[src/rtl/roic_frame_timing_gen_if.sv]
// Control/status bundle between a frame sequencer and the ROIC frame timing generator.
// The slave side is the timing generator; the master side drives frame requests and config.
interface roic_frame_timing_gen_if #(
    parameter int CNT_W = 16
);
    logic             enable;
    logic             start;
    logic [CNT_W-1:0] cfg_intg_time;
    logic [CNT_W-1:0] cfg_frame_period;
    logic             fsync;
    logic             intg;
    logic             readout_active;
    logic             busy;
    logic [15:0]      frame_cnt;
    logic             period_clamped;

    modport master (
        output enable, start, cfg_intg_time, cfg_frame_period,
        input  fsync, intg, readout_active, busy, frame_cnt, period_clamped
    );

    modport slave (
        input  enable, start, cfg_intg_time, cfg_frame_period,
        output fsync, intg, readout_active, busy, frame_cnt, period_clamped
    );
endinterface

[src/rtl/roic_frame_timing_gen.sv]
// Per-frame fsync / integration window generator for the matrix shift scanner,
// reserving a full readout interval after every integration window.
module roic_frame_timing_gen #(
    parameter int CNT_W       = 16,
    parameter int FSYNC_W     = 2,
    parameter int INTG_DLY    = 2,
    parameter int READOUT_CYC = 310
) (
    input  logic                        clk,
    input  logic                        master_rst,
    roic_frame_timing_gen_if.slave      bus
);
    // Two spare bits keep M = FSYNC_W + INTG_DLY + T + READOUT_CYC from overflowing.
    localparam int PW = CNT_W + 2;
    typedef logic [PW-1:0] phase_t;

    localparam phase_t FIXED_CYC = phase_t'(FSYNC_W + INTG_DLY + READOUT_CYC);

    typedef enum logic [2:0] {
        IDLE,
        FSYNC,
        PRE_INTG,
        INTEGRATE,
        READOUT,
        PAD
    } state_t;

    state_t      state, state_nxt;
    phase_t      cnt, cnt_nxt;
    phase_t      t_lat, pad_lat;
    phase_t      t_eff, min_len, req_len, pad_len;
    logic        clamp;
    logic        load_cfg, frame_done;

    logic        fsync_q, intg_q, readout_q, busy_q, clamped_q;
    logic [15:0] frame_cnt_q;

    // Frame geometry derived from the live config; only captured on load_cfg.
    always_comb begin
        t_eff   = (bus.cfg_intg_time == '0) ? phase_t'(1) : phase_t'(bus.cfg_intg_time);
        min_len = FIXED_CYC + t_eff;
        req_len = phase_t'(bus.cfg_frame_period);
        clamp   = (req_len < min_len);
        pad_len = clamp ? '0 : (req_len - min_len);
    end

    // NOTE: every signal gets a default before the case so no path leaves it unassigned (no latches).
    always_comb begin
        state_nxt  = state;
        cnt_nxt    = cnt - phase_t'(1);
        load_cfg   = 1'b0;
        frame_done = 1'b0;

        unique case (state)
            IDLE: begin
                cnt_nxt = '0;
                if (bus.enable || bus.start) begin
                    state_nxt = FSYNC;
                    cnt_nxt   = phase_t'(FSYNC_W - 1);
                    load_cfg  = 1'b1;
                end
            end
            FSYNC: if (cnt == '0) begin
                state_nxt = PRE_INTG;
                cnt_nxt   = phase_t'(INTG_DLY - 1);
            end
            PRE_INTG: if (cnt == '0) begin
                state_nxt = INTEGRATE;
                cnt_nxt   = t_lat - phase_t'(1);
            end
            INTEGRATE: if (cnt == '0) begin
                state_nxt = READOUT;
                cnt_nxt   = phase_t'(READOUT_CYC - 1);
            end
            READOUT: if (cnt == '0) begin
                if (pad_lat != '0) begin
                    state_nxt = PAD;
                    cnt_nxt   = pad_lat - phase_t'(1);
                end else begin
                    frame_done = 1'b1;
                end
            end
            PAD: if (cnt == '0) frame_done = 1'b1;
            default: state_nxt = IDLE;
        endcase

        // Back-to-back frames restart at k=0 with freshly latched config.
        if (frame_done) begin
            if (bus.enable) begin
                state_nxt = FSYNC;
                cnt_nxt   = phase_t'(FSYNC_W - 1);
                load_cfg  = 1'b1;
            end else begin
                state_nxt = IDLE;
                cnt_nxt   = '0;
            end
        end
    end

    // NOTE: sequential state uses non-blocking assignments so every register samples pre-edge values.
    always_ff @(posedge clk) begin
        if (master_rst) begin
            state       <= IDLE;
            cnt         <= '0;
            t_lat       <= '0;
            pad_lat     <= '0;
            fsync_q     <= 1'b0;
            intg_q      <= 1'b0;
            readout_q   <= 1'b0;
            busy_q      <= 1'b0;
            clamped_q   <= 1'b0;
            frame_cnt_q <= '0;
        end else begin
            state     <= state_nxt;
            cnt       <= cnt_nxt;
            if (load_cfg) begin
                t_lat     <= t_eff;
                pad_lat   <= pad_len;
                clamped_q <= clamp;
            end
            if (frame_done) frame_cnt_q <= frame_cnt_q + 16'd1;
            // Strobes decode the next state so they line up with it, registered.
            fsync_q   <= (state_nxt == FSYNC);
            intg_q    <= (state_nxt == INTEGRATE);
            readout_q <= (state_nxt == READOUT);
            busy_q    <= (state_nxt != IDLE);
        end
    end

    assign bus.fsync          = fsync_q;
    assign bus.intg           = intg_q;
    assign bus.readout_active = readout_q;
    assign bus.busy           = busy_q;
    assign bus.frame_cnt      = frame_cnt_q;
    assign bus.period_clamped = clamped_q;
endmodule

[src/flat_wrapper.sv]
// flat-port wrapper written by rule: the top's interface ports become plain ports
module roic_frame_timing_gen_flat 
#(
    parameter int CNT_W       = 16,
    parameter int FSYNC_W     = 2,
    parameter int INTG_DLY    = 2,
    parameter int READOUT_CYC = 310
)
  (clk, master_rst, bus_enable, bus_start, bus_cfg_intg_time, bus_cfg_frame_period, bus_fsync, bus_intg, bus_readout_active, bus_busy, bus_frame_cnt, bus_period_clamped);
  roic_frame_timing_gen_if #(.CNT_W(CNT_W)) bus_i ();
  input  logic clk;
  input  logic master_rst;
  input wire logic [$bits(bus_i.enable)-1:0] bus_enable;
  input wire logic [$bits(bus_i.start)-1:0] bus_start;
  input wire logic [$bits(bus_i.cfg_intg_time)-1:0] bus_cfg_intg_time;
  input wire logic [$bits(bus_i.cfg_frame_period)-1:0] bus_cfg_frame_period;
  output wire logic [$bits(bus_i.fsync)-1:0] bus_fsync;
  output wire logic [$bits(bus_i.intg)-1:0] bus_intg;
  output wire logic [$bits(bus_i.readout_active)-1:0] bus_readout_active;
  output wire logic [$bits(bus_i.busy)-1:0] bus_busy;
  output wire logic [$bits(bus_i.frame_cnt)-1:0] bus_frame_cnt;
  output wire logic [$bits(bus_i.period_clamped)-1:0] bus_period_clamped;
  assign bus_i.enable = bus_enable;
  assign bus_i.start = bus_start;
  assign bus_i.cfg_intg_time = bus_cfg_intg_time;
  assign bus_i.cfg_frame_period = bus_cfg_frame_period;
  assign bus_fsync = bus_i.fsync;
  assign bus_intg = bus_i.intg;
  assign bus_readout_active = bus_i.readout_active;
  assign bus_busy = bus_i.busy;
  assign bus_frame_cnt = bus_i.frame_cnt;
  assign bus_period_clamped = bus_i.period_clamped;
  roic_frame_timing_gen #(.CNT_W(CNT_W), .FSYNC_W(FSYNC_W), .INTG_DLY(INTG_DLY), .READOUT_CYC(READOUT_CYC)) u_core (.clk(clk), .master_rst(master_rst), .bus(bus_i));
endmodule
[config.mk]
export PLATFORM = ihp-sg13g2
export DESIGN_NAME = roic_frame_timing_gen_flat
export DESIGN_NICKNAME = d
export VERILOG_FILES = /design/src/rtl/roic_frame_timing_gen_if.sv /design/src/rtl/roic_frame_timing_gen.sv /design/src/flat_wrapper.sv
export SDC_FILE = /design/constraint.sdc
export NUM_CORES = 1
export LEC_CHECK = 0
export ABC_AREA = 1
export BUFFER_PORTS_ARGS = -buffer_cell sg13g2_buf_2
export CORE_ASPECT_RATIO = 1.2
export CORE_MARGIN = 22
export CORE_UTILIZATION = 45
export DETAILED_ROUTE_END_ITERATION = 16
export HOLD_SLACK_MARGIN = 0.02
export PLACE_DENSITY = 0.66
export SLEW_MARGIN = 10
export SYNTH_ARGS = -nofsm -noshare
export SYNTH_HDL_FRONTEND = slang
export SYNTH_SLANG_ARGS = --single-unit
[constraint.sdc]
create_clock -name clk -period 2.45 [get_ports clk]
set_input_delay 0.6125 -clock clk [delete_from_list [all_inputs] [get_ports clk]]
set_output_delay 0.6125 -clock clk [all_outputs]
set_load 0.01 [all_outputs]
[ihp-sg13g2_excerpts/config.mk]
# Some lines of ihp-sg13g2/config.mk
# A value set with ?= is a default, which the design's own settings replace.
export DONT_USE_CELLS += \
sg13g2_lgcp_1 \
sg13g2_sighold \
sg13g2_slgcp_1 \
sg13g2_dfrbp_2
export MIN_ROUTING_LAYER    ?= Metal2
export MAX_ROUTING_LAYER    ?= Metal5
[ihp-sg13g2_excerpts/tech.lef]
# Some lines of ihp-sg13g2/lef/sg13g2_tech.lef
LAYER Metal1
  TYPE ROUTING ;
  DIRECTION HORIZONTAL ;
  PITCH 0.42 ;
  WIDTH 0.16 ;
END Metal1
LAYER Metal2
  TYPE ROUTING ;
  DIRECTION VERTICAL ;
  PITCH 0.48 ;
  WIDTH 0.20 ;
END Metal2
LAYER Metal3
  TYPE ROUTING ;
  DIRECTION HORIZONTAL ;
  PITCH 0.42 ;
  WIDTH 0.20 ;
END Metal3
LAYER Metal4
  TYPE ROUTING ;
  DIRECTION VERTICAL ;
  PITCH 0.48 ;
  WIDTH 0.20 ;
END Metal4
LAYER Metal5
  TYPE ROUTING ;
  DIRECTION HORIZONTAL ;
  PITCH 0.42 ;
  WIDTH 0.20 ;
END Metal5
# Some lines of ihp-sg13g2/lef/sg13g2_stdcell.lef
SITE CoreSite
  CLASS CORE ;
  SIZE 0.48 BY 3.78 ;
END CoreSite
[ihp-sg13g2_excerpts/setRC.tcl]
# Some lines of ihp-sg13g2/setRC.tcl
# Resistance in kohm and capacitance in pF, per um of wire. Final timing uses extracted values instead.
set_layer_rc -layer Metal2 -resistance 2.53519E-03 -capacitance 1.69121E-04
set_layer_rc -layer Metal3 -resistance 1.54329E-03 -capacitance 1.82832E-04
set_layer_rc -layer Metal4 -resistance 6.31424E-04 -capacitance 1.66454E-04
set_layer_rc -layer Metal5 -resistance 6.84051E-04 -capacitance 8.57431E-05
set_wire_rc -signal -resistance 2.07259E-03 -capacitance 1.73072E-04
set_wire_rc -clock -resistance 2.48603E-03 -capacitance 1.44812E-04
[ihp-sg13g2_excerpts/cells.lib]
/* Parts of the Liberty data used for synthesis and timing (excerpt, values as in the source).
   Cells: for some kinds of gate, the type with the most total area after synthesis. Some cells of
   the worst setup path after layout are included. Some of that path's arcs have their delay table,
   with only the index points near the path's slews and loads. Other cells, attributes and tables
   are omitted. */
/* ihp-sg13g2/lib/sg13g2_stdcell_typ_1p20V_25C.lib */
library (sg13g2_stdcell_typ_1p20V_25C) {
  delay_model : table_lookup;
  capacitive_load_unit (1,pf);
  leakage_power_unit : "1pW";
  time_unit : "1ns";
  voltage_unit : "1V";
  nom_temperature : 25;
  nom_voltage : 1.2;
  operating_conditions (sg13g2_stdcell_typ_1p20V_25C) {
    process : 1;
    temperature : 25;
    voltage : 1.2;
  }
  lu_table_template (TIMING_DELAY_7x7ds1) {
    variable_1 : input_net_transition;
    variable_2 : total_output_net_capacitance;
  }
  cell (sg13g2_a21oi_1) {
    area : 9.072;
    cell_leakage_power : 114.477;
    pin (Y) {
      direction : "output";
      function : "!((A1*A2)+B1)";
    }
    pin (A1) {
      direction : "input";
      capacitance : 0.00301392;
    }
    pin (A2) {
      direction : "input";
      capacitance : 0.00304949;
    }
    pin (B1) {
      direction : "input";
      capacitance : 0.00287829;
    }
  }
  cell (sg13g2_and2_2) {
    area : 10.8864;
    pin (X) {
      direction : "output";
      function : "(A*B)";
      timing () {
        related_pin : "A";
        timing_sense : positive_unate;
        timing_type : combinational;
        cell_rise (TIMING_DELAY_7x7ds1) {
          index_1 ("0.0186, 0.0966");
          index_2 ("0.001, 0.0468");
          values ( \
            "0.0820807, 0.159907", \
            "0.118442, 0.19711" \
          );
        }
      }
    }
    pin (A) {
      direction : "input";
      capacitance : 0.00253864;
    }
    pin (B) {
      direction : "input";
      capacitance : 0.00255322;
    }
  }
  cell (sg13g2_dfrbpq_1) {
    area : 48.9888;
    cell_leakage_power : 510.516;
    pin (Q) {
      direction : "output";
      function : "IQ";
    }
    pin (CLK) {
      direction : "input";
      capacitance : 0.00276968;
    }
    pin (D) {
      direction : "input";
      capacitance : 0.00141962;
    }
    pin (RESET_B) {
      direction : "input";
      capacitance : 0.00508666;
    }
    ff (IQ,IQN) {
      clear : "RESET_B'";
      clocked_on : "CLK";
      next_state : "D";
    }
  }
  cell (sg13g2_dfrbpq_2) {
    area : 50.8032;
    pin (Q) {
      direction : "output";
      function : "IQ";
      timing () {
        related_pin : "CLK";
        timing_sense : non_unate;
        timing_type : rising_edge;
        cell_fall (TIMING_DELAY_7x7ds1) {
          index_1 ("0.0186, 0.0966, 0.174");
          index_2 ("0.001, 0.0468, 0.078");
          values ( \
            "0.166796, 0.229169, 0.264228", \
            "0.204373, 0.266674, 0.301771", \
            "0.229688, 0.291984, 0.327085" \
          );
        }
      }
    }
    pin (CLK) {
      direction : "input";
      capacitance : 0.00277906;
    }
    pin (D) {
      direction : "input";
      capacitance : 0.00142328;
    }
    pin (RESET_B) {
      direction : "input";
      capacitance : 0.00513072;
    }
    ff (IQ,IQN) {
      clear : "RESET_B'";
      clocked_on : "CLK";
      next_state : "D";
    }
  }
  cell (sg13g2_inv_4) {
    area : 10.8864;
    pin (Y) {
      direction : "output";
      function : "!(A)";
      timing () {
        related_pin : "A";
        timing_sense : negative_unate;
        timing_type : combinational;
        cell_fall (TIMING_DELAY_7x7ds1) {
          index_1 ("0.0966, 0.174, 0.3294");
          index_2 ("0.001, 0.0936");
          values ( \
            "0.0319803, 0.117677", \
            "0.0399339, 0.151627", \
            "0.0498548, 0.202455" \
          );
        }
      }
    }
    pin (A) {
      direction : "input";
      capacitance : 0.0112211;
    }
  }
  cell (sg13g2_nand2_1) {
    area : 7.2576;
    cell_leakage_power : 81.2456;
    pin (Y) {
      direction : "output";
      function : "!(A*B)";
    }
    pin (A) {
      direction : "input";
      capacitance : 0.00288593;
    }
    pin (B) {
      direction : "input";
      capacitance : 0.00297812;
    }
  }
  cell (sg13g2_nand3_1) {
    area : 9.072;
    pin (Y) {
      direction : "output";
      function : "!(A*B*C)";
      timing () {
        related_pin : "C";
        timing_sense : negative_unate;
        timing_type : combinational;
        cell_fall (TIMING_DELAY_7x7ds1) {
          index_1 ("0.0186, 0.0966");
          index_2 ("0.001, 0.0234, 0.039");
          values ( \
            "0.0571511, 0.192513, 0.285443", \
            "0.0828929, 0.223763, 0.317191" \
          );
        }
      }
    }
    pin (A) {
      direction : "input";
      capacitance : 0.00287977;
    }
    pin (B) {
      direction : "input";
      capacitance : 0.00300949;
    }
    pin (C) {
      direction : "input";
      capacitance : 0.00297917;
    }
  }
  cell (sg13g2_nor2_1) {
    area : 7.2576;
    cell_leakage_power : 82.9235;
    pin (Y) {
      direction : "output";
      function : "!(A+B)";
    }
    pin (A) {
      direction : "input";
      capacitance : 0.00304068;
    }
    pin (B) {
      direction : "input";
      capacitance : 0.00291906;
    }
  }
  cell (sg13g2_nor3_2) {
    area : 16.3296;
    pin (Y) {
      direction : "output";
      function : "!(A+B+C)";
      timing () {
        related_pin : "B";
        timing_sense : negative_unate;
        timing_type : combinational;
        cell_fall (TIMING_DELAY_7x7ds1) {
          index_1 ("0.0186, 0.0966");
          index_2 ("0.001, 0.0468");
          values ( \
            "0.0259962, 0.0790378", \
            "0.0530125, 0.125909" \
          );
        }
      }
    }
    pin (A) {
      direction : "input";
      capacitance : 0.00575969;
    }
    pin (B) {
      direction : "input";
      capacitance : 0.0057518;
    }
    pin (C) {
      direction : "input";
      capacitance : 0.00557185;
    }
  }
  cell (sg13g2_xnor2_1) {
    area : 14.5152;
    cell_leakage_power : 194.767;
    pin (Y) {
      direction : "output";
      function : "!(A^B)";
    }
    pin (A) {
      direction : "input";
      capacitance : 0.00562179;
    }
    pin (B) {
      direction : "input";
      capacitance : 0.00508831;
    }
  }
}
The excerpt's cells in the synthesized netlist

Instances and area:

| cell             | count | area (µm²) |
|---|---|---|
| dfrbpq_1         | 74    | 3625.2 |
| nand2_1          | 120   | 870.9 |
| a21oi_1          | 70    | 635.0 |
| xnor2_1          | 41    | 595.1 |
| nor2_1           | 72    | 522.5 |
| nand3_1          | 24    | 217.7 |
| nor3_2           | 4     | 65.3 |
| and2_2           | 1     | 10.9 |
| inv_4            | 1     | 10.9 |
| other types (26) | 274   | 2365.4 |
| all cells        | 681   | 8919.1 |

Slew, load and delay along the final worst setup path

Extracted parasitics: loads include the wires, and delays are computed at the effective capacitance, not at the whole load.

Kind: register to register
Launch clock arrival: 0.2953 ns

Arc by arc:

| cell             | pins     | edges        | wire delay to the input (ns) | input transition (ns) | load (pF) | arc delay (ns) | output arrival (ns) |
|---|---|---|---|---|---|---|---|
| dfrbpq_2         | CLK -> Q | rise -> fall | 0.0000                       | 0.0278                | 0.0178    | 0.1940         | 0.4893 |
| nor2_2           | B -> Y   | fall -> rise | 0.0004                       | 0.0402                | 0.0099    | 0.0653         | 0.5551 |
| nand2_2          | A -> Y   | rise -> fall | 0.0001                       | 0.0597                | 0.0122    | 0.0660         | 0.6212 |
| nor2_2           | A -> Y   | fall -> rise | 0.0002                       | 0.0529                | 0.0091    | 0.0751         | 0.6964 |
| nand2b_2         | B -> Y   | rise -> fall | 0.0001                       | 0.0570                | 0.0104    | 0.0606         | 0.7571 |
| nor3_2           | B -> Y   | fall -> rise | 0.0001                       | 0.0481                | 0.0087    | 0.1088         | 0.8660 |
| nand3_1          | C -> Y   | rise -> fall | 0.0001                       | 0.0904                | 0.0102    | 0.1385         | 1.0046 |
| nor2_2           | A -> Y   | fall -> rise | 0.0001                       | 0.1069                | 0.0124    | 0.1026         | 1.1073 |
| nand2b_2         | B -> Y   | rise -> fall | 0.0002                       | 0.0732                | 0.0096    | 0.0639         | 1.1714 |
| nor2_2           | A -> Y   | fall -> rise | 0.0001                       | 0.0487                | 0.0100    | 0.0764         | 1.2478 |
| nand2b_2         | B -> Y   | rise -> fall | 0.0002                       | 0.0623                | 0.0105    | 0.0627         | 1.3107 |
| nor2_2           | A -> Y   | fall -> rise | 0.0001                       | 0.0493                | 0.0093    | 0.0744         | 1.3852 |
| [... 4 more ...] | --       | --           | --                           | --                    | --        | --             | -- |
| inv_8            | A -> Y   | rise -> fall | 0.0004                       | 0.0643                | 0.0200    | 0.0323         | 1.8140 |
| nor2_2           | B -> Y   | fall -> rise | 0.0004                       | 0.0211                | 0.0289    | 0.1162         | 1.9306 |
| inv_4            | A -> Y   | rise -> fall | 0.0006                       | 0.1341                | 0.0113    | 0.0467         | 1.9779 |
| nor2_2           | A -> Y   | fall -> rise | 0.0002                       | 0.0323                | 0.0122    | 0.0776         | 2.0557 |
| nand2_2          | A -> Y   | rise -> fall | 0.0002                       | 0.0814                | 0.0095    | 0.0663         | 2.1222 |
| nor2b_2          | A -> Y   | fall -> rise | 0.0001                       | 0.0493                | 0.0090    | 0.0636         | 2.1859 |
| nand2_2          | A -> Y   | rise -> fall | 0.0001                       | 0.0580                | 0.0100    | 0.0602         | 2.2462 |
| nor2_2           | B -> Y   | fall -> rise | 0.0001                       | 0.0469                | 0.0086    | 0.0633         | 2.3096 |
| and2_2           | A -> X   | rise -> rise | 0.0001                       | 0.0559                | 0.0175    | 0.1276         | 2.4373 |
| nand2_2          | A -> Y   | rise -> fall | 0.0002                       | 0.0525                | 0.0109    | 0.0606         | 2.4980 |
| nor2b_2          | A -> Y   | fall -> rise | 0.0001                       | 0.0506                | 0.0081    | 0.0613         | 2.5594 |
| nor3_2           | B -> Y   | rise -> fall | 0.0001                       | 0.0550                | 0.0040    | 0.0427         | 2.6022 |

Data arrival time: 2.6022 ns
Required time: 2.6235 ns
Slack: 0.0213 ns

==> metrics <==
reg-to-reg startpoint=u_core.cnt[0]; launch point of the worst path=u_core.cnt[0]; PD cells=499 nW/um2; length of routed Metal3 wiring=between 6 and 7 mm; RSZ-0062 raised after global routing=true; post-synthesis sequential area ratio=between 40% and 50%; Root Driver=buf_8; Chip Width=173 um; most common cell after layout, fill and taps aside=buf_1; final hold viol count=0; Cell variety after synth=35; Setup crit end=u_core.bus.frame_cnt[11]; Design Power=5980 uW; WP data required=~2.6 ns; Setup crit end kind=flop; Worst-path clk slew=0.03 ns; final worst slack=0.0213 ns; PortBufs=56; Sinks on Clock Net=74; Core Area=around 19000 um2; Die Y=around 200 um; critical path's slowest cell=dfrbpq_2; synthesized flop and latch total=between 70 and 80; Post-Syn Instances=between 600 and 700; Placed Instance Area=~11000 um2; Switching Share=30.3%; Final Instance Area=between 10000 and 15000 um2; row count=40; clock network fraction of design power=23.2%; P_leak=around 0.53 uW; clk_skew=0.00594 ns; synthesized area=8920 um2; dpl hpwl=13.6 mm; FF-to-FF path depth=27; Total Wirelength=16.9 mm; pin count of the biggest net entering global routing=17; Slew Viols, Final=0; CP Data Arrival Time=2.60 ns; minimum clock period=2.43 ns; maxcap violations=0; number of global-route vias before repair=4876; Final setup viols=0; initial antenna violation count=0; Ports=57; first-pass detailed-route iteration total=4; CP Launch Type=flop; Yosys Warn Count=1; outcome=complete, but fails checks; Slew @ Worst Pin=between 0.2 and 0.3 ns; H-tree lvl count=4; area delta synth->final=34.4%; CP Class=flop to flop; relative slew slack=between 80% and 90%; net switching power figure=1810 uW; register share of total power=35.8%; Die Footprint=around 34000 um2; total number of vias=4784; Skew-Pair Late Insertion Delay=approximately 0.30 ns; DR WL Metal4=301 um; diode count=0; DRC viols=0; WHS=0.307 ns; dpl ws=-0.0917 ns; Peak Freq=412 MHz; 1st-iter DRT viols=186; Max Fanout on Critical Path=4; grt ovf=0; Int Pwr=4160 uW; worst vdd ir=9.08 mV; most frequent cells in the layout=buf_1, nand2_1, inv_1; vias per inst=5.02; CTS Buf Count=17; period utilization=99.1%; Final #Nets=985; Starting Density=46.0%; r2r setup slk=0.02 ns; top sig layer=Metal4; fraction of layout cells with a size suffix above 1=17.3%; Routed WL per cell=around 18 um; hold crit path type=flop to flop; RR Endpoint=u_core.bus.frame_cnt[11]; RD Place Congestion=slightly above 0.5; max-fanout violation count=1; TritonCTS clock tree=done; Worst path max stage delay=0.19 ns; syn avg cell area=between 10 and 15 um2; first-pass GRT wire length=27.3 mm; Antenna Nets Post-Route=0; Comb pwr share=around two fifths; total track usage=6.94%; critical path's most frequent cell=nor2_2; CTS max path bufs=2; # Taps=0; WL Metal2=9.83 mm; failing checks=max-fanout violations
-- cells by family (layout without fill, tap and decap cells) --
group	after synthesis	count (layout)	share of synthesized area, %
flip-flops	74	74	40.6
buffers and inverters	110	309	7.67
AND/OR/NAND/NOR	316	316	29.6
XOR/XNOR	51	51	8.30
other	1	74	0.0814
AO/OA/AOI/OAI	129	129	13.7
-- routing by layer --
metal / up-vias / global-route usage (%)
Metal5: - / 0
Metal4: 0 / 0
Metal3: 55 / 10.4
Metal2: 2012 / 18.1
Metal1: 2717 / -
-- cell usage after synthesis --
cell type,instances,area (um2)
or3_1,1,12.7
nand2_2,8,87.1
nand4_1,5,54.4
nor2_1,72,523
buf_2,1,9.07
nand2b_1,12,109
inv_8,1,18.1
or2_2,1,10.9
a221oi_1,1,14.5
nand3b_1,2,25.4
nor2b_2,2,25.4
xnor2_1,41,595
a21oi_1,70,635
xor2_1,10,145
a21oi_2,1,14.5
buf_8,2,47.2
dfrbpq_1,74,3630
o21ai_1,38,345
nand3_1,24,218
nor2b_1,14,127
nor2_2,11,120
inv_4,1,10.9
buf_1,15,109
tiehi,1,7.26
nor3_1,21,191
inv_1,90,490
nand2_1,120,871
a21o_1,5,63.5
and2_2,1,10.9
nand2b_2,4,58.1
or2_1,5,45.4
a22oi_1,14,152
nor4_1,2,21.8
nor3_2,4,65.3
and2_1,7,63.5
-- timing repair --
action | in CTS | in global routing
hold buffers | 0 | 0
setup buffers | 2 | 18
endpoints found under the setup margin | 25 | 68
pin swaps | 2 | 20
gates resized for setup | 2 | 50
-- through the flow --
step	util (%)	cells	TNS (ns)
after floorplan	-	754	0
after global placement	55.4	911	-0.0455
after detailed placement	55.4	911	-1.21
after CTS	59.6	936	-0.0105
after global routing	61.9	953	-5.11
final	61.9	953	0
-- flip-flops by register name (all words and copies together) (netlist names) --
register,cells
u_core.state,3
u_core.bus.period_clamped,1
u_core.pad_lat,16
u_core.bus.frame_cnt,16
u_core.cnt,18
u_core.bus.intg,1
u_core.t_lat,16
u_core.bus.busy,1
u_core.bus.fsync,1
u_core.bus.readout_active,1
-- power by group through the flow --
stage | Sequential (uW) | Clock, uW | Combinational [uW]
floorplan | 2130 | 0 | 1420
global placement | 2140 | 0 | 1950
detailed placement | 2150 | 0 | 2000
CTS | 2140 | 1410 | 2060
global route | 2170 | 1460 | 2720
finish | 2140 | 1390 | 2450
-- layout make-up --
cell class,count,area (um2)
tie,74,537
clock inverter,6,32.7
sequential,74,3630
multi-input combinational,496,4730
inverter,92,524
fill,1081,7390
clock buffer,17,749
timing repair buffer,194,1780
-- how the worst min path moves through the flow --
stage                       startpoint                  to  slack, ns  cells after the start
CTS                  u_core.pad_lat[9]   u_core.pad_lat[9]       0.31                      2
global route         u_core.pad_lat[9]   u_core.pad_lat[9]       0.32                      2
global placement     u_core.pad_lat[3]   u_core.pad_lat[3]       0.30                      2
detailed placement   u_core.pad_lat[9]   u_core.pad_lat[9]       0.30                      2
finish              u_core.pad_lat[13]  u_core.pad_lat[13]       0.31                      2
floorplan           u_core.pad_lat[13]  u_core.pad_lat[13]       0.28                      2
-- critical path: cells and delay by family (launching register included) --
kind | cells | cell delay [ns]
buffers and inverters | 3 | 0.20
flip-flops | 1 | 0.19
AND/OR/NAND/NOR | 24 | 1.91
(Power assumes the default switching activity.)
